`config.mk`:
```
export PLATFORM = ihp-sg13g2
export DESIGN_NAME = gpio_in_conditioner_flat
export DESIGN_NICKNAME = d
export VERILOG_FILES = /design/src/rtl/gpio_in_conditioner_if.sv /design/src/rtl/gpio_in_conditioner.sv /design/src/flat_wrapper.sv
export SDC_FILE = /design/constraint.sdc
export NUM_CORES = 1
export LEC_CHECK = 0
export BUFFER_PORTS_ARGS = -buffer_cell sg13g2_buf_2
export CORE_ASPECT_RATIO = 1.1
export CORE_UTILIZATION = 30
export DETAILED_ROUTE_END_ITERATION = 8
export GPL_ROUTABILITY_DRIVEN = 0
export PLACE_DENSITY = 0.49
export SYNTH_ARGS = -nofsm -noshare
export SYNTH_HDL_FRONTEND = slang
export SYNTH_SLANG_ARGS = --single-unit
```
`constraint.sdc`:
```
create_clock -name clk_i -period 2.3 [get_ports clk_i]
set_clock_uncertainty 0.2 [all_clocks]
set_input_delay 0.46 -clock clk_i [delete_from_list [all_inputs] [get_ports clk_i]]
set_output_delay 0.46 -clock clk_i [all_outputs]
set_load 0.01 [all_outputs]
```
`src/rtl/gpio_in_conditioner_if.sv`:
```
// Pin-side bus of gpio_in_conditioner: raw levels in, debounced levels, edge pulses and sticky events out.
// The IRQ signals exist only when GPIO_IN_CONDITIONER_IRQ_EN is defined.
interface gpio_in_conditioner_if #(
  parameter int NumInputs = 3
);
  logic [NumInputs-1:0] raw_i;
  logic [NumInputs-1:0] stable_o;
  logic [NumInputs-1:0] rise_o;
  logic [NumInputs-1:0] fall_o;
  logic [NumInputs-1:0] event_o;
  logic [NumInputs-1:0] event_clr_i;
`ifdef GPIO_IN_CONDITIONER_IRQ_EN
  logic [NumInputs-1:0] irq_mask_i;
  logic                 irq_o;

  modport master (
    output raw_i, event_clr_i, irq_mask_i,
    input  stable_o, rise_o, fall_o, event_o, irq_o
  );
  modport slave (
    input  raw_i, event_clr_i, irq_mask_i,
    output stable_o, rise_o, fall_o, event_o, irq_o
  );
`else
  modport master (
    output raw_i, event_clr_i,
    input  stable_o, rise_o, fall_o, event_o
  );
  modport slave (
    input  raw_i, event_clr_i,
    output stable_o, rise_o, fall_o, event_o
  );
`endif
endinterface

```
`src/rtl/gpio_in_conditioner.sv`:
```
// Push-button input conditioner: 2-flop sync, per-channel debounce, rise/fall pulses, sticky events.
// Optional masked interrupt output when GPIO_IN_CONDITIONER_IRQ_EN is defined.
module gpio_in_conditioner #(
  parameter int NumInputs      = 3,
  parameter int DebounceCycles = 60000,
  parameter bit InvertInputs   = 1'b0
) (
  input logic                  clk_i,
  input logic                  rst_i,
  gpio_in_conditioner_if.slave bus
);
  localparam int              CntW     = $clog2(DebounceCycles + 1);
  localparam logic [CntW-1:0] Terminal = CntW'(DebounceCycles - 1);

  logic [NumInputs-1:0] pin;
  logic [NumInputs-1:0] sync_q1, sync_q2;
  logic [NumInputs-1:0] stable_q, rise_q, fall_q, event_q;
  logic [NumInputs-1:0] stable_d, rise_d, fall_d, event_d;
  logic [CntW-1:0]      cnt_q [NumInputs];
  logic [CntW-1:0]      cnt_d [NumInputs];

  assign pin = bus.raw_i ^ {NumInputs{InvertInputs}};

  always_comb begin
    // NOTE: every comb output gets a default before any branch, so no latch can be inferred.
    stable_d = stable_q;
    rise_d   = '0;
    fall_d   = '0;
    for (int i = 0; i < NumInputs; i++) begin
      cnt_d[i] = '0;
      if (sync_q2[i] != stable_q[i]) begin
        if (cnt_q[i] == Terminal) begin
          stable_d[i] = sync_q2[i];
          rise_d[i]   = sync_q2[i];
          fall_d[i]   = ~sync_q2[i];
        end else begin
          cnt_d[i] = cnt_q[i] + CntW'(1);
        end
      end
    end
    // A new edge outranks a clear arriving on the same cycle.
    event_d = (event_q & ~bus.event_clr_i) | rise_d | fall_d;
  end

  // NOTE: sequential state uses non-blocking assignments only; the counter array is small
  // per-channel state, not a RAM, so it is reset along with everything else.
  always_ff @(posedge clk_i) begin
    if (rst_i) begin
      sync_q1  <= '0;
      sync_q2  <= '0;
      stable_q <= '0;
      rise_q   <= '0;
      fall_q   <= '0;
      event_q  <= '0;
      for (int i = 0; i < NumInputs; i++) cnt_q[i] <= '0;
    end else begin
      sync_q1  <= pin;
      sync_q2  <= sync_q1;
      stable_q <= stable_d;
      rise_q   <= rise_d;
      fall_q   <= fall_d;
      event_q  <= event_d;
      for (int i = 0; i < NumInputs; i++) cnt_q[i] <= cnt_d[i];
    end
  end

  assign bus.stable_o = stable_q;
  assign bus.rise_o   = rise_q;
  assign bus.fall_o   = fall_q;
  assign bus.event_o  = event_q;

`ifdef GPIO_IN_CONDITIONER_IRQ_EN
  logic irq_q;

  // Built from event_d so the interrupt lines up with the event bit it reports.
  always_ff @(posedge clk_i) begin
    if (rst_i) irq_q <= 1'b0;
    else       irq_q <= |(event_d & bus.irq_mask_i);
  end

  assign bus.irq_o = irq_q;
`endif
endmodule

```
`src/flat_wrapper.sv`:
```
// flat-port wrapper written by rule: the top's interface ports become plain ports
module gpio_in_conditioner_flat 
#(
  parameter int NumInputs      = 3,
  parameter int DebounceCycles = 60000,
  parameter bit InvertInputs   = 1'b0
)
  (clk_i, rst_i, bus_raw_i, bus_event_clr_i, bus_stable_o, bus_rise_o, bus_fall_o, bus_event_o);
  gpio_in_conditioner_if #(.NumInputs(NumInputs)) bus_i ();
  input logic clk_i;
  input logic rst_i;
  input wire logic [$bits(bus_i.raw_i)-1:0] bus_raw_i;
  input wire logic [$bits(bus_i.event_clr_i)-1:0] bus_event_clr_i;
  output wire logic [$bits(bus_i.stable_o)-1:0] bus_stable_o;
  output wire logic [$bits(bus_i.rise_o)-1:0] bus_rise_o;
  output wire logic [$bits(bus_i.fall_o)-1:0] bus_fall_o;
  output wire logic [$bits(bus_i.event_o)-1:0] bus_event_o;
  assign bus_i.raw_i = bus_raw_i;
  assign bus_i.event_clr_i = bus_event_clr_i;
  assign bus_stable_o = bus_i.stable_o;
  assign bus_rise_o = bus_i.rise_o;
  assign bus_fall_o = bus_i.fall_o;
  assign bus_event_o = bus_i.event_o;
  gpio_in_conditioner #(.NumInputs(NumInputs), .DebounceCycles(DebounceCycles), .InvertInputs(InvertInputs)) u_core (.clk_i(clk_i), .rst_i(rst_i), .bus(bus_i));
endmodule
```
`ihp-sg13g2_excerpts/config.mk`:
```
# Excerpt of ihp-sg13g2/config.mk
# A value set with ?= is a default, which the design's own settings replace.
export DONT_USE_CELLS += \
sg13g2_lgcp_1 \
sg13g2_sighold \
sg13g2_slgcp_1 \
sg13g2_dfrbp_2
export IO_PLACER_V ?= Metal2
export IO_PLACER_H ?= Metal3
export MIN_ROUTING_LAYER    ?= Metal2
export MAX_ROUTING_LAYER    ?= Metal5
```
`ihp-sg13g2_excerpts/tech.lef`:
```
# Excerpt of ihp-sg13g2/lef/sg13g2_tech.lef
LAYER Metal2
  TYPE ROUTING ;
  DIRECTION VERTICAL ;
  PITCH 0.48 ;
  WIDTH 0.20 ;
END Metal2
LAYER Metal3
  TYPE ROUTING ;
  DIRECTION HORIZONTAL ;
  PITCH 0.42 ;
  WIDTH 0.20 ;
END Metal3
LAYER Metal4
  TYPE ROUTING ;
  DIRECTION VERTICAL ;
  PITCH 0.48 ;
  WIDTH 0.20 ;
END Metal4
LAYER Metal5
  TYPE ROUTING ;
  DIRECTION HORIZONTAL ;
  PITCH 0.42 ;
  WIDTH 0.20 ;
END Metal5
# Excerpt of ihp-sg13g2/lef/sg13g2_stdcell.lef
SITE CoreSite
  CLASS CORE ;
  SIZE 0.48 BY 3.78 ;
END CoreSite
```
`ihp-sg13g2_excerpts/setRC.tcl`:
```
# Excerpt of ihp-sg13g2/setRC.tcl
# Resistance in kohm and capacitance in pF, per um of wire. Final timing uses extracted values instead.
set_layer_rc -layer Metal2 -resistance 2.53519E-03 -capacitance 1.69121E-04
set_layer_rc -layer Metal3 -resistance 1.54329E-03 -capacitance 1.82832E-04
set_layer_rc -layer Metal4 -resistance 6.31424E-04 -capacitance 1.66454E-04
set_layer_rc -layer Metal5 -resistance 6.84051E-04 -capacitance 8.57431E-05
set_wire_rc -signal -resistance 2.07259E-03 -capacitance 1.73072E-04
set_wire_rc -clock -resistance 2.48603E-03 -capacitance 1.44812E-04
```
`ihp-sg13g2_excerpts/cells.lib`:
```
/* Parts of the Liberty data used for synthesis and timing (excerpt, values as in the source). It
   holds, for a selection of cell families, the type with the most total area after synthesis (run
   1). It also covers part of the worst setup path after synthesis (run 1). Delay tables are given
   for some arcs of that path, cut to the rows and columns near its slews and loads. Everything else
   is left out. */
/* ihp-sg13g2/lib/sg13g2_stdcell_typ_1p20V_25C.lib */
library (sg13g2_stdcell_typ_1p20V_25C) {
  delay_model : table_lookup;
  capacitive_load_unit (1,pf);
  leakage_power_unit : "1pW";
  time_unit : "1ns";
  voltage_unit : "1V";
  nom_temperature : 25;
  nom_voltage : 1.2;
  operating_conditions (sg13g2_stdcell_typ_1p20V_25C) {
    process : 1;
    temperature : 25;
    voltage : 1.2;
  }
  lu_table_template (TIMING_DELAY_7x7ds1) {
    variable_1 : input_net_transition;
    variable_2 : total_output_net_capacitance;
  }
  cell (sg13g2_and4_1) {
    area : 14.5152;
    pin (X) {
      direction : "output";
      function : "(A*B*C*D)";
      timing () {
        related_pin : "B";
        timing_sense : positive_unate;
        timing_type : combinational;
        cell_rise (TIMING_DELAY_7x7ds1) {
          index_1 ("0.0966, 0.174");
          index_2 ("0.001, 0.0234");
          values ( \
            "0.157046, 0.240545", \
            "0.18056, 0.26552" \
          );
        }
      }
    }
    pin (A) {
      direction : "input";
      capacitance : 0.00236977;
    }
    pin (B) {
      direction : "input";
      capacitance : 0.00249579;
    }
    pin (C) {
      direction : "input";
      capacitance : 0.00249119;
    }
    pin (D) {
      direction : "input";
      capacitance : 0.00249915;
    }
  }
  cell (sg13g2_buf_8) {
    area : 23.5872;
    pin (X) {
      direction : "output";
      function : "A";
      timing () {
        related_pin : "A";
        timing_sense : positive_unate;
        timing_type : combinational;
        cell_rise (TIMING_DELAY_7x7ds1) {
          index_1 ("0.0186, 0.0966, 0.174, 0.3294");
          index_2 ("0.001, 0.1872");
          values ( \
            "0.0558704, 0.128711", \
            "0.0936785, 0.167695", \
            "0.118276, 0.194256", \
            "0.153844, 0.234287" \
          );
        }
      }
    }
    pin (A) {
      direction : "input";
      capacitance : 0.00856578;
    }
  }
  cell (sg13g2_dfrbpq_1) {
    area : 48.9888;
    cell_leakage_power : 510.516;
    pin (Q) {
      direction : "output";
      function : "IQ";
    }
    pin (CLK) {
      direction : "input";
      capacitance : 0.00276968;
    }
    pin (D) {
      direction : "input";
      capacitance : 0.00141962;
    }
    pin (RESET_B) {
      direction : "input";
      capacitance : 0.00508666;
    }
    ff (IQ,IQN) {
      clear : "RESET_B'";
      clocked_on : "CLK";
      next_state : "D";
    }
  }
  cell (sg13g2_nand4_1) {
    area : 10.8864;
    cell_leakage_power : 91.5718;
    pin (Y) {
      direction : "output";
      function : "!(A*B*C*D)";
      timing () {
        related_pin : "D";
        timing_sense : negative_unate;
        timing_type : combinational;
        cell_fall (TIMING_DELAY_7x7ds1) {
          index_1 ("0.0186, 0.0966");
          index_2 ("0.001, 0.0234");
          values ( \
            "0.0829563, 0.26089", \
            "0.108794, 0.289985" \
          );
        }
      }
    }
    pin (A) {
      direction : "input";
      capacitance : 0.00287103;
    }
    pin (B) {
      direction : "input";
      capacitance : 0.00301034;
    }
    pin (C) {
      direction : "input";
      capacitance : 0.00302907;
    }
    pin (D) {
      direction : "input";
      capacitance : 0.00299934;
    }
  }
  cell (sg13g2_nor2_1) {
    area : 7.2576;
    cell_leakage_power : 82.9235;
    pin (Y) {
      direction : "output";
      function : "!(A+B)";
    }
    pin (A) {
      direction : "input";
      capacitance : 0.00304068;
    }
    pin (B) {
      direction : "input";
      capacitance : 0.00291906;
    }
  }
  cell (sg13g2_nor2_2) {
    area : 10.8864;
    pin (Y) {
      direction : "output";
      function : "!(A+B)";
      timing () {
        related_pin : "A";
        timing_sense : negative_unate;
        timing_type : combinational;
        cell_fall (TIMING_DELAY_7x7ds1) {
          index_1 ("0.0186, 0.0966");
          index_2 ("0.001, 0.0234, 0.039");
          values ( \
            "0.0236448, 0.0508169, 0.0683908", \
            "0.0488899, 0.091966, 0.11369" \
          );
        }
      }
    }
    pin (A) {
      direction : "input";
      capacitance : 0.00580332;
    }
    pin (B) {
      direction : "input";
      capacitance : 0.00560432;
    }
  }
  cell (sg13g2_o21ai_1) {
    area : 9.072;
    pin (Y) {
      direction : "output";
      function : "!((A1+A2)*B1)";
      timing () {
        related_pin : "A2";
        timing_sense : negative_unate;
        timing_type : combinational;
        cell_rise (TIMING_DELAY_7x7ds1) {
          index_1 ("0.0966, 0.174, 0.3294");
          index_2 ("0.001, 0.0234, 0.039");
          values ( \
            "0.0878974, 0.251992, 0.359716", \
            "0.108542, 0.286795, 0.394957", \
            "0.138326, 0.351492, 0.466028" \
          );
        }
      }
    }
    pin (A1) {
      direction : "input";
      capacitance : 0.00337155;
    }
    pin (A2) {
      direction : "input";
      capacitance : 0.0033406;
    }
    pin (B1) {
      direction : "input";
      capacitance : 0.00320963;
    }
  }
  cell (sg13g2_xnor2_1) {
    area : 14.5152;
    cell_leakage_power : 194.767;
    pin (Y) {
      direction : "output";
      function : "!(A^B)";
    }
    pin (A) {
      direction : "input";
      capacitance : 0.00562179;
    }
    pin (B) {
      direction : "input";
      capacitance : 0.00508831;
    }
  }
}
```
# Use of the excerpt's cells after synthesis (run 1)
[synth_cells_by_type] cell="dfrbpq_1" n=66 area_um2=3233.3
[synth_cells_by_type] cell="xnor2_1" n=29 area_um2=420.9
[synth_cells_by_type] cell="nor2_1" n=42 area_um2=304.8
[synth_cells_by_type] cell="nand4_1" n=22 area_um2=239.5
[synth_cells_by_type] cell="nor2_2" n=8 area_um2=87.1
[synth_cells_by_type] cell="buf_8" n=3 area_um2=70.8
[synth_cells_by_type] cell="o21ai_1" n=7 area_um2=63.5
[synth_cells_by_type] cell="and4_1" n=2 area_um2=29.0
[synth_cells_by_type] cell="types not in the excerpt (22)" n=145 area_um2=1408.0
[synth_cells_by_type] cell="all cells" n=324 area_um2=5856.9

# Worst setup path after synthesis (run 1), arc by arc
# No wires, ideal clock.
[synth_launch] path_type="reg-to-reg" launch_clock_arrival_ns=0.0000
[synth_arcs] cell="dfrbpq_1" arc="CLK->Q" edge_in_out="rise->rise" in_slew_ns=0.0000 load_pF=0.0227 cell_delay_ns=0.2105 t_out_ns=0.2105
[synth_arcs] cell="and4_1" arc="B->X" edge_in_out="rise->rise" in_slew_ns=0.1005 load_pF=0.0087 cell_delay_ns=0.1870 t_out_ns=0.3975
[synth_arcs] cell="buf_8" arc="A->X" edge_in_out="rise->rise" in_slew_ns=0.0612 load_pF=0.0202 cell_delay_ns=0.0841 t_out_ns=0.4815
[synth_arcs] cell="nand4_1" arc="D->Y" edge_in_out="rise->fall" in_slew_ns=0.0256 load_pF=0.0060 cell_delay_ns=0.1250 t_out_ns=0.6066
[synth_arcs] cell="o21ai_1" arc="A2->Y" edge_in_out="fall->rise" in_slew_ns=0.1130 load_pF=0.0208 cell_delay_ns=0.2396 t_out_ns=0.8462
[synth_arcs] cell="buf_8" arc="A->X" edge_in_out="rise->rise" in_slew_ns=0.2403 load_pF=0.0577 cell_delay_ns=0.1572 t_out_ns=1.0034
[synth_arcs] cell="nor2_2" arc="A->Y" edge_in_out="rise->fall" in_slew_ns=0.0505 load_pF=0.0014 cell_delay_ns=0.0346 t_out_ns=1.0380
[synth_path_end] t_arrival_ns=1.0380 required_time_ns=1.9806 path_slack_ns=0.9425

==> qor.yml, run 1 <==
setup_viol: 0
final_core_util_pct: 37.98
dieArea_sq_um: 30540
hp-start: "u_core.sync_q1[0]"
yosys_warnings: 2
start_util_pct: 30.67
antenna_cells: 0
cts.hold.buffers_added: 0
fin_tns_setup_ps: 0
drt_wl_total_microns: 8671
clock_path_buffers: 2
cts_resized: 0
dpl_cell_area_sq_um: 6428
area_delta_synth_final_pct: 23.85
io_buffer_count: 19
worstMarginPinSlew_ps: 415.0
synth_ff_type: "dfrbpq_1"
grt_first_pass_wirelength_microns: 14340
drc_errors: 0
die_h_microns: 181.5
maxSlewViolCount: 0
root_buffer: "buf_8"
powerDensity_nw_per_um2: 425.0
critical_path_required_ps: 2270
synth_comb_area_leader: "simple AND/OR/NAND/NOR gates"
post-route-min-period_ps: 1627
fmax_mhz: 614.8
die_w_microns: 168.2
reg2reg_slack_ps: 670
ios: 20
synth_compound_area_share_pct: 3.717
crit_type: "register to register"
synth-seq-cells: 66
routedWlPerCell_microns: 19.89
ff2ff_path_depth: 5
ant_nets: 0
drv_fanout: 1
htreeDepth: 4
crit_chain: "and4_2 > nand4_1 > o21ai_1 > buf_2 > nor2_1"
placed_cells: 405
drv_cap: 0
tap_cells: 0
route.vias.total: 2334
fin_area_sq_um: 7254
via_per_inst: 5.353
hold_slack_ps: 57.37
reg2reg_to: "u_core.cnt_q[0][42]"
crit_buf_inv: 1
peakVddDrop_v: 0.005792
crit-reg2reg-launch: "u_core.cnt_q[0][32]"
grt.overflow.total: 0
hp-class: "register to register"
post_synth_and_or_nand_nor_area_fraction_pct: 26.98
firstDrtPassIters: 4
syn_inst: 324
cp_max_fo: 8
coreArea_sq_um: 19100
avgSynthCellArea_sq_um: 18.08
arrival_ps: 1600
antenna_found_initial: 0
ys_seq_area_share_pct: 55.20
outcome: "finished, violations left"
hpwl_microns: 6357
drive_above_1_share_pct: 11.24
violations: "fanout limit"
final_cell_mix: "dfrbpq_1 (66), tiehi (66), nor2_1 (42), xnor2_1 (29), inv_1 (24)"
hold_depth: 1
grt_usage_pct: 4.204
synth_xor_area_share_pct: 10.16
crit_path_max_incr_delay_ps: 380
post-cts-setup-buffers: 0
cp-start-kind: "register"
grt_max_degree: 17
synth_area_sq_um: 5857
cp_slowest_cell: "o21ai_1"
tritoncts: "built"
cp-end-kind: "register"
cellLeakagePower_nw: 767.9
instances_no_fill: 436
cts_num_sinks: 66
slew_headroom_pct: 83.45
fin_crit_sh_pct: 70.72
numCtsBuffers: 17
critPathTopFamily: "simple AND/OR/NAND/NOR gates"
clkLatencyLatePin_ps: 300
grt_pass1_vias: 2458
min_to: "u_core.sync_q2[0]"
rsz0062_at_grt: "no"
synthMuxAreaShare_pct: 0.6196
rows: 38
finalHoldViolations: 0
nFillCells: 1226
fin_nets: 432
first_iter_violations: 136
synth_cell_type_count: 30
clkTransAtPathRegs_ps: 30
## worst max path at each step
| stage | from | end | slack (ps) | depth (start not counted) |
|---|---|---|---|---|
| floorplan | u_core.cnt_q[0][16] | u_core.cnt_q[0][29] | 940 | 6 |
| global placement | rst_i | u_core.cnt_q[0][24] | 690 | 6 |
| detailed placement | rst_i | u_core.cnt_q[0][8] | 640 | 6 |
| CTS | u_core.cnt_q[0][32] | u_core.cnt_q[0][34] | 680 | 5 |
| global route | u_core.cnt_q[0][32] | u_core.cnt_q[0][34] | 530 | 5 |
| finish | u_core.cnt_q[0][32] | u_core.cnt_q[0][42] | 670 | 5 |
## per-layer routing
layer | vias to the layer above | routed length (microns) | track usage (%) | part of all wire, %
Metal1 | 1304 | - | - | -
Metal2 | 1015 | 4649 | 10.15 | 54
Metal3 | 15 | 3935 | 6.984 | 45
Metal4 | 0 | 86 | 0 | 0.99
Metal5 | - | 0 | 0 | 0
## power by group
group          switching [W]  internal (W)  total (W)
clock network       0.000427       0.00106    0.00149
registers         0.00000246       0.00156    0.00156
logic              0.0000243     0.0000101  0.0000344
total               0.000454       0.00263    0.00308
## worst reg2reg max path: stages, from the launching register on
cell	delay (ps)
dfrbpq_1	230
and4_2	250
nand4_1	160
o21ai_1	380
buf_2	230
nor2_1	60
## area by class of cell
class                      instances  area [sq um]  share of cell area (%)
clock buffer                      17         749.3                   10.33
clock inverter                    14         76.20                   1.051
inverter                          10         54.43                  0.7504
multi-input combinational        236          2429                   33.49
sequential                        66          3233                   44.57
tie                               66         479.0                   6.603
timing repair buffer              27         232.2                   3.202
## metrics by stage
step	total power [W]	worst slack [ps]
5_1_grt	0.003180	531.4
2_1_floorplan	0.001602	942.5
3_5_place_dp	0.001610	644.8
6_report	0.003083	673.4
3_3_place_gp	0.001610	688.2
4_1_cts	0.003116	679.2
## cells in the mapped netlist (3+ instances only)
cell type / n / area share (%)
inv_1: 10 / 0.93
nand2b_1: 11 / 1.7
nor2_1: 42 / 5.2
buf_1: 6 / 0.74
nand2_1: 17 / 2.1
buf_8: 3 / 1.2
nor2b_1: 16 / 2.5
a21o_1: 6 / 1.3
nor2_2: 8 / 1.5
a21oi_1: 7 / 1.1
xor2_1: 12 / 3.0
nand4_1: 22 / 4.1
dfrbpq_1: 66 / 55
o21ai_1: 7 / 1.1
and2_1: 3 / 0.46
nor4_1: 14 / 2.6
nand3_1: 14 / 2.2
xnor2_1: 29 / 7.2
nor3_1: 14 / 2.2
## sequential cells by signal (all words and copies together), names as in the netlist
signal               cells
u_core.bus.event_o       3
u_core.bus.fall_o        3
u_core.bus.rise_o        3
u_core.bus.stable_o      3
u_core.cnt_q            48
u_core.sync_q1           3
u_core.sync_q2           3
## logic make-up (layout without fill, tap and decap cells)
| group | after synthesis | count (layout) |
|---|---|---|
| buffers and inverters | 21 | 68 |
| AO/OA/AOI/OAI | 21 | 21 |
| flip-flops | 66 | 66 |
| other | 1 | 66 |
| AND/OR/NAND/NOR | 172 | 172 |
| multiplexers | 2 | 2 |
| XOR/XNOR | 41 | 41 |
No activity file was read; power rests on OpenSTA's default activity.
==> run 2: changes to the inputs <==
--- a/config.mk
+++ b/config.mk
@@ -10,7 +10,7 @@
 export CORE_UTILIZATION = 30
 export DETAILED_ROUTE_END_ITERATION = 8
 export GPL_ROUTABILITY_DRIVEN = 0
-export PLACE_DENSITY = 0.49
+export PLACE_DENSITY = 0.51
 export SYNTH_ARGS = -nofsm -noshare
 export SYNTH_HDL_FRONTEND = slang
 export SYNTH_SLANG_ARGS = --single-unit
==> constraint.sdc (replaced) <==
create_clock -name clk_i -period 1.3 [get_ports clk_i]
set_clock_uncertainty 0.2 [all_clocks]
set_input_delay 0.26 -clock clk_i [delete_from_list [all_inputs] [get_ports clk_i]]
set_output_delay 0.26 -clock clk_i [all_outputs]
set_load 0.01 [all_outputs]
==> run 2 against run 1 <==
The run still ends with fanout limit unresolved. Power increased by 77%. Non-clock buffer count up 50. Clock power increased by 75%. Critical path type unchanged. Critical endpoint is now u_core.cnt_q[0][46]. Highest routed layer unchanged.
==> qor.yml, run 2 (synthesis gave the netlist of run 1 again) <==
outcome: "finished, violations left"  # unchanged
violations: "fanout limit"  # unchanged
grt.overflow.total: 0  # unchanged
grt_pass1_vias: 2595  # was 2458
hpwl_microns: 6639  # was 6357 microns
cts_num_sinks: 66  # unchanged
rsz0062_at_grt: "yes"  # was no
firstDrtPassIters: 4  # unchanged
fin_tns_setup_ps: 0  # unchanged
first_iter_violations: 142  # was 136
die_w_microns: 168.2  # unchanged
post-route-min-period_ps: 1278  # was 1627 ps
area_delta_synth_final_pct: 35.04  # was 23.85%
tritoncts: "built"  # unchanged
largest_register_ffs: 48  # unchanged
fin_crit_sh_pct: 98.32  # was 70.72%
powerDensity_nw_per_um2: 690.7  # was 425.0 nW/um^2
peakVddDrop_v: 0.005704  # was 0.005792 V
numCtsBuffers: 17  # unchanged
drive_above_1_share_pct: 18.52  # was 11.24%
setup_viol: 0  # unchanged
ant_nets: 0  # unchanged
power_w: 0.005463  # was 0.003083 W
reg2reg_to: "u_core.cnt_q[0][46]"  # was u_core.cnt_q[0][42]
drv_fanout: 1  # unchanged
final_cell_mix: "tiehi (66), dfrbpq_1 (58), buf_1 (40), nor2_1 (30), xnor2_1 (29)"  # was dfrbpq_1 (66), tiehi (66), nor2_1 (42), xnor2_1 (29), inv_1 (24)
min_to: "u_core.sync_q2[0]"  # unchanged
startpoint: "u_core.cnt_q[0][32]"  # unchanged
maxSlewViolCount: 0  # unchanged
final_common_cell: "tiehi"
largest_register: "u_core.cnt_q"  # unchanged
finalHoldViolations: 0  # unchanged
coreArea_sq_um: 19100  # unchanged
route.vias.total: 2510  # was 2334
worstMarginPinSlew_ps: 202.5  # was 415.0 ps
cp_max_fo: 7  # was 8
htreeDepth: 4  # unchanged
ff2ff_path_depth: 5  # unchanged
seqCellArea_sq_um: 3248  # was 3233 sq um
nFillCells: 1189  # was 1226
via_per_inst: 5.165  # was 5.353
crit-reg2reg-launch: "u_core.cnt_q[0][32]"  # unchanged
antenna_found_initial: 0  # unchanged
drt_wl_total_microns: 8899  # was 8671 microns
arrival_ps: 1250  # was 1600 ps
cellLeakagePower_nw: 737.3  # was 767.9 nW
crit_type: "register to register"  # unchanged
cp-end-kind: "register"  # unchanged
tap_cells: 0  # unchanged
clock_path_buffers: 2  # unchanged
fmax_mhz: 782.3  # was 614.8 MHz
critical_path_required_ps: 1270  # was 2270 ps
grt_usage_pct: 4.326  # was 4.204%
hp-start: "u_core.sync_q1[0]"  # unchanged
cp-start-kind: "register"  # unchanged
multi_input_area_sq_um: 2573  # was 2429 sq um
start_util_pct: 30.67  # unchanged
routedWlPerCell_microns: 18.31  # was 19.89 microns
rows: 38  # unchanged
hold_depth: 1  # unchanged
reg2reg_slack_ps: 20  # was 670 ps
dieArea_sq_um: 30540  # unchanged
grt_first_pass_wirelength_microns: 15000  # was 14340 microns
drv_cap: 0  # unchanged
fin_nets: 482  # was 432
clkTransAtPathRegs_ps: 30  # about the same
antenna_cells: 0  # unchanged
io_buffer_count: 19  # unchanged
ios: 20  # unchanged
slew_headroom_pct: 91.92  # was 83.45%
final_core_util_pct: 41.41  # was 37.98%
root_buffer: "buf_8"  # unchanged
die_h_microns: 181.5  # unchanged
grt_max_degree: 17  # unchanged
clkLatencyLatePin_ps: 290  # was 300 ps
hp-class: "register to register"  # unchanged
drc_errors: 0  # unchanged
-- run 2: worst max-delay path, stage by stage, from the launching register on --
cell and delay [ps]:
dfrbpq_2 190, and4_2 190, nand4_1 150, o21ai_1 210, buf_4 180, nor2_1 50
-- run 2: area by class of cell --
class | count | share of cell area (%)
inverter | 10 | 0.6882
sequential | 66 | 41.06
timing repair buffer | 77 | 9.222
tie | 66 | 6.056
clock inverter | 14 | 0.9635
multi-input combinational | 236 | 32.53
clock buffer | 17 | 9.475
-- run 2: worst max path at each step --
stage,cells after the start,to,slack (ps)
final,5,u_core.cnt_q[0][46],20
after global routing,5,u_core.cnt_q[0][46],-60
after CTS,6,u_core.cnt_q[0][2],2
after detailed placement,5,u_core.cnt_q[0][46],-30
after global placement,5,u_core.cnt_q[0][45],-20
after floorplan,6,u_core.cnt_q[0][29],-6
-- run 2: where the power goes --
group | total [W] | internal, W | switching, W
Combinational | 0.0000825 | 0.0000345 | 0.0000480
Sequential | 0.00277 | 0.00276 | 0.00000289
Clock | 0.00261 | 0.00187 | 0.000744
Total | 0.00546 | 0.00467 | 0.000795
-- run 2: routing by layer --
| metal | up-vias | part of all wire, % | GRT usage (%) | wire (microns) |
|---|---|---|---|---|
| Metal5 | - | 0 | 0 | 0 |
| Metal4 | 0 | 1.8 | 0 | 164 |
| Metal3 | 27 | 44 | 6.904 | 3903 |
| Metal2 | 1079 | 54 | 10.81 | 4831 |
| Metal1 | 1404 | - | - | - |
-- run 2: stage by stage --
| step | worst slack, ps | hold WS [ps] | cells | instance area [sq um] |
|---|---|---|---|---|
| after global placement | -23.32 | 48.81 | 444 | 6775 |
| final | 21.79 | 57.14 | 486 | 7909 |
| after CTS | 1.554 | 57.21 | 481 | 7700 |
| after floorplan | -5.819 | 46.36 | 389 | 6336 |
| after global routing | -57.64 | 67.69 | 486 | 7909 |
| after detailed placement | -33.60 | 49.39 | 444 | 6775 |
-- run 2: what timing repair did --
item / in CTS / in global routing
setup endpoints to repair: 7 / 49
hold buffers: 6 / 0
setup buffers: 0 / 6
endpoints found under the hold margin: 6 / 0
pin swaps: 1 / 21
resized for setup: 1 / 31
==> run 3: changes to the inputs <==
--- a/config.mk
+++ b/config.mk
@@ -6,7 +6,7 @@
 export NUM_CORES = 1
 export LEC_CHECK = 0
 export BUFFER_PORTS_ARGS = -buffer_cell sg13g2_buf_2
-export CORE_ASPECT_RATIO = 1.1
+export CORE_ASPECT_RATIO = 0.75
 export CORE_UTILIZATION = 30
 export DETAILED_ROUTE_END_ITERATION = 8
 export GPL_ROUTABILITY_DRIVEN = 0
==> run 3 against run 2 <==
The run still ends with fanout limit unresolved. Worst hold slack worse by 6.6 ps. Combinational power is 2% lower. Via count is 1.3% higher. Largest power group unchanged. Routed wire length is 2.3% higher. Clock power hardly changed. Global-route usage is 0.078 points lower. Flip-flop and latch count stayed put. Power hardly changed. Critical path depth is 1 higher. Register-to-register slack hardly changed. Sequential share of layout area hardly changed.
==> qor.yml, run 3 (synthesis gave the netlist of run 1 again) <==
outcome: "finished, violations left"  # unchanged
violations: "fanout limit"  # unchanged
rows: 31  # was 38
powerDensity_nw_per_um2: 691.0  # was 690.7 nW/um^2
nFillCells: 1187  # was 1189
min_to: "u_core.sync_q2[1]"  # was u_core.sync_q2[0]
cp-end-kind: "register"  # unchanged
largest_register_ffs: 48  # unchanged
crit_type: "register to register"  # unchanged
final_cell_mix: "tiehi (66), dfrbpq_1 (56), buf_1 (54), nor2_1 (42), xnor2_1 (29)"  # was tiehi (66), dfrbpq_1 (58), buf_1 (40), nor2_1 (30), xnor2_1 (29)
via_per_inst: 5.086  # was 5.165
wl_metal3_microns: 4291  # was 3903 microns
hold_slack_ps: 50.55  # was 57.14 ps
hpwl_microns: 6713  # was 6639 microns
finalHoldViolations: 0  # unchanged
ios: 20  # unchanged
drc_errors: 0  # unchanged
crit_path_max_incr_delay_ps: 190  # was 210 ps
fin_nets: 496  # was 482
die_w_microns: 196.3  # was 168.2 microns
numCtsBuffers: 17  # unchanged
route.vias.total: 2543  # was 2510
multi_input_area_sq_um: 2502  # was 2573 sq um
seqCellArea_sq_um: 3251  # was 3248 sq um
fmax_mhz: 791.1  # was 782.3 MHz
grt_first_pass_wirelength_microns: 14930  # was 15000 microns
coreArea_sq_um: 18840  # was 19100 sq um
worstMarginPinSlew_ps: 188.7  # was 202.5 ps
wl_metal2_microns: 4687  # was 4831 microns
cts_num_sinks: 66  # unchanged
grt_usage_pct: 4.248  # was 4.326%
tritoncts: "built"  # unchanged
io_buffer_count: 19  # unchanged
firstDrtPassIters: 4  # unchanged
hold_depth: 1  # unchanged
crit_chain: "nand4_1 > buf_1 > buf_1 > nor4_2 > nand4_1 > a21oi_1"  # was and4_2 > nand4_1 > o21ai_1 > buf_4 > nor2_1
grt_max_degree: 17  # unchanged
tap_cells: 0  # unchanged
peakVddDrop_v: 0.007888  # was 0.005704 V
start_util_pct: 31.08  # was 30.67%
hp-class: "register to register"  # unchanged
dieArea_sq_um: 30630  # was 30540 sq um
antenna_cells: 0  # unchanged
ff2ff_path_depth: 6  # was 5
crit-reg2reg-launch: "u_core.cnt_q[0][3]"  # was u_core.cnt_q[0][32]
area_delta_synth_final_pct: 35.10  # was 35.04%
routedWlPerCell_microns: 18.20  # was 18.31 microns
antenna_found_initial: 0  # unchanged
reg2reg_slack_ps: 40  # was 20 ps
reg2reg_to: "u_core.cnt_q[0][15]"  # was u_core.cnt_q[0][46]
grt_pass1_vias: 2677  # was 2595
clock_path_buffers: 2  # unchanged
drive_above_1_share_pct: 15.80  # was 18.52%
slew_headroom_pct: 92.47  # was 91.92%
htreeDepth: 4  # unchanged
dpl_cell_area_sq_um: 6780  # was 6775 sq um
final_common_cell: "tiehi"  # unchanged
cp_slowest_cell: "nor4_2"  # was o21ai_1
clkLatencyLatePin_ps: 290  # about the same
fin_crit_sh_pct: 97.23  # was 98.32%
critical_path_required_ps: 1270  # about the same
drv_cap: 0  # unchanged
rsz0062_at_grt: "yes"  # unchanged
drt_wl_total_microns: 9101  # was 8899 microns
maxSlewViolCount: 0  # unchanged
drv_fanout: 1  # unchanged
fin_tns_setup_ps: 0  # unchanged
placed_cells: 449  # was 444
die_h_microns: 156.0  # was 181.5 microns
cp_max_fo: 3  # was 7
clkTransAtPathRegs_ps: 30  # about the same
post-route-min-period_ps: 1264  # was 1278 ps
cp-start-kind: "register"  # unchanged
largest_register: "u_core.cnt_q"  # unchanged
arrival_ps: 1230  # was 1250 ps
fin_area_sq_um: 7913  # was 7909 sq um
wl_metal4_microns: 93  # was 164 microns
instances_no_fill: 500  # was 486
root_buffer: "buf_8"  # unchanged
setup_viol: 0  # unchanged
hp-start: "u_core.sync_q1[1]"  # was u_core.sync_q1[0]
cellLeakagePower_nw: 715.8  # was 737.3 nW
first_iter_violations: 104  # was 142
ant_nets: 0  # unchanged
grt.overflow.total: 0  # unchanged
[run 3: critical path, delay by kind of cell (launching register included)]
kind / cells / cell delay, ps
buffers and inverters: 2 / 200
AO/OA/AOI/OAI: 1 / 100
flip-flops: 1 / 180
AND/OR/NAND/NOR: 3 / 470
[run 3: repair_timing]
action                     in CTS  in global routing
pin swaps                       2                 10
setup endpoints to repair       7                 38
gates resized for setup         2                 17
hold buffers                    7                  0
hold endpoints to repair        8                  0
setup buffers                   1                 12
[run 3: how the worst max path moves through the flow]
stage	slack (ps)	cells after the start	to	from
floorplan	-6	6	u_core.cnt_q[0][29]	u_core.cnt_q[0][18]
global placement	-2	5	u_core.cnt_q[0][34]	u_core.cnt_q[0][34]
detailed placement	-30	4	u_core.cnt_q[0][15]	u_core.cnt_q[0][3]
CTS	0.3	5	u_core.cnt_q[0][29]	u_core.cnt_q[0][19]
global route	-20	7	u_core.bus.rise_o[0]	u_core.cnt_q[0][3]
finish	40	6	u_core.cnt_q[0][15]	u_core.cnt_q[0][3]
[run 3: where the power goes]
| part | switching (W) | internal, W |
|---|---|---|
| Sequential | 0.00000295 | 0.00276 |
| Combinational | 0.0000463 | 0.0000342 |
| Clock | 0.000751 | 0.00187 |
| Total | 0.000800 | 0.00467 |
[run 3: cell type report]
cell class / instances / share of cell area (%)
clock buffers: 17 / 9.470
clock inverters: 14 / 0.9631
inverters: 10 / 0.6879
multi-input cells: 236 / 31.62
flip-flops and latches: 66 / 41.09
tie cells: 66 / 6.054
repair buffers: 91 / 10.11
[run 3: stage by stage]
stage / total power [W] / worst slack (ps) / utilization, %
detailed placement: 0.002852 / -25.53 / 35.98
floorplan: 0.002836 / -5.819 / -
global placement: 0.002851 / -1.665 / 35.98
CTS: 0.005523 / 0.3051 / 41.08
global route: 0.005630 / -21.97 / 41.99
finish: 0.005468 / 35.97 / 41.99
[run 3: per-layer routing]
layer,track usage (%),part of all wire [%]
Metal2,9.809,51
Metal3,7.443,47
Metal4,0,1.0
Metal5,0,0.31
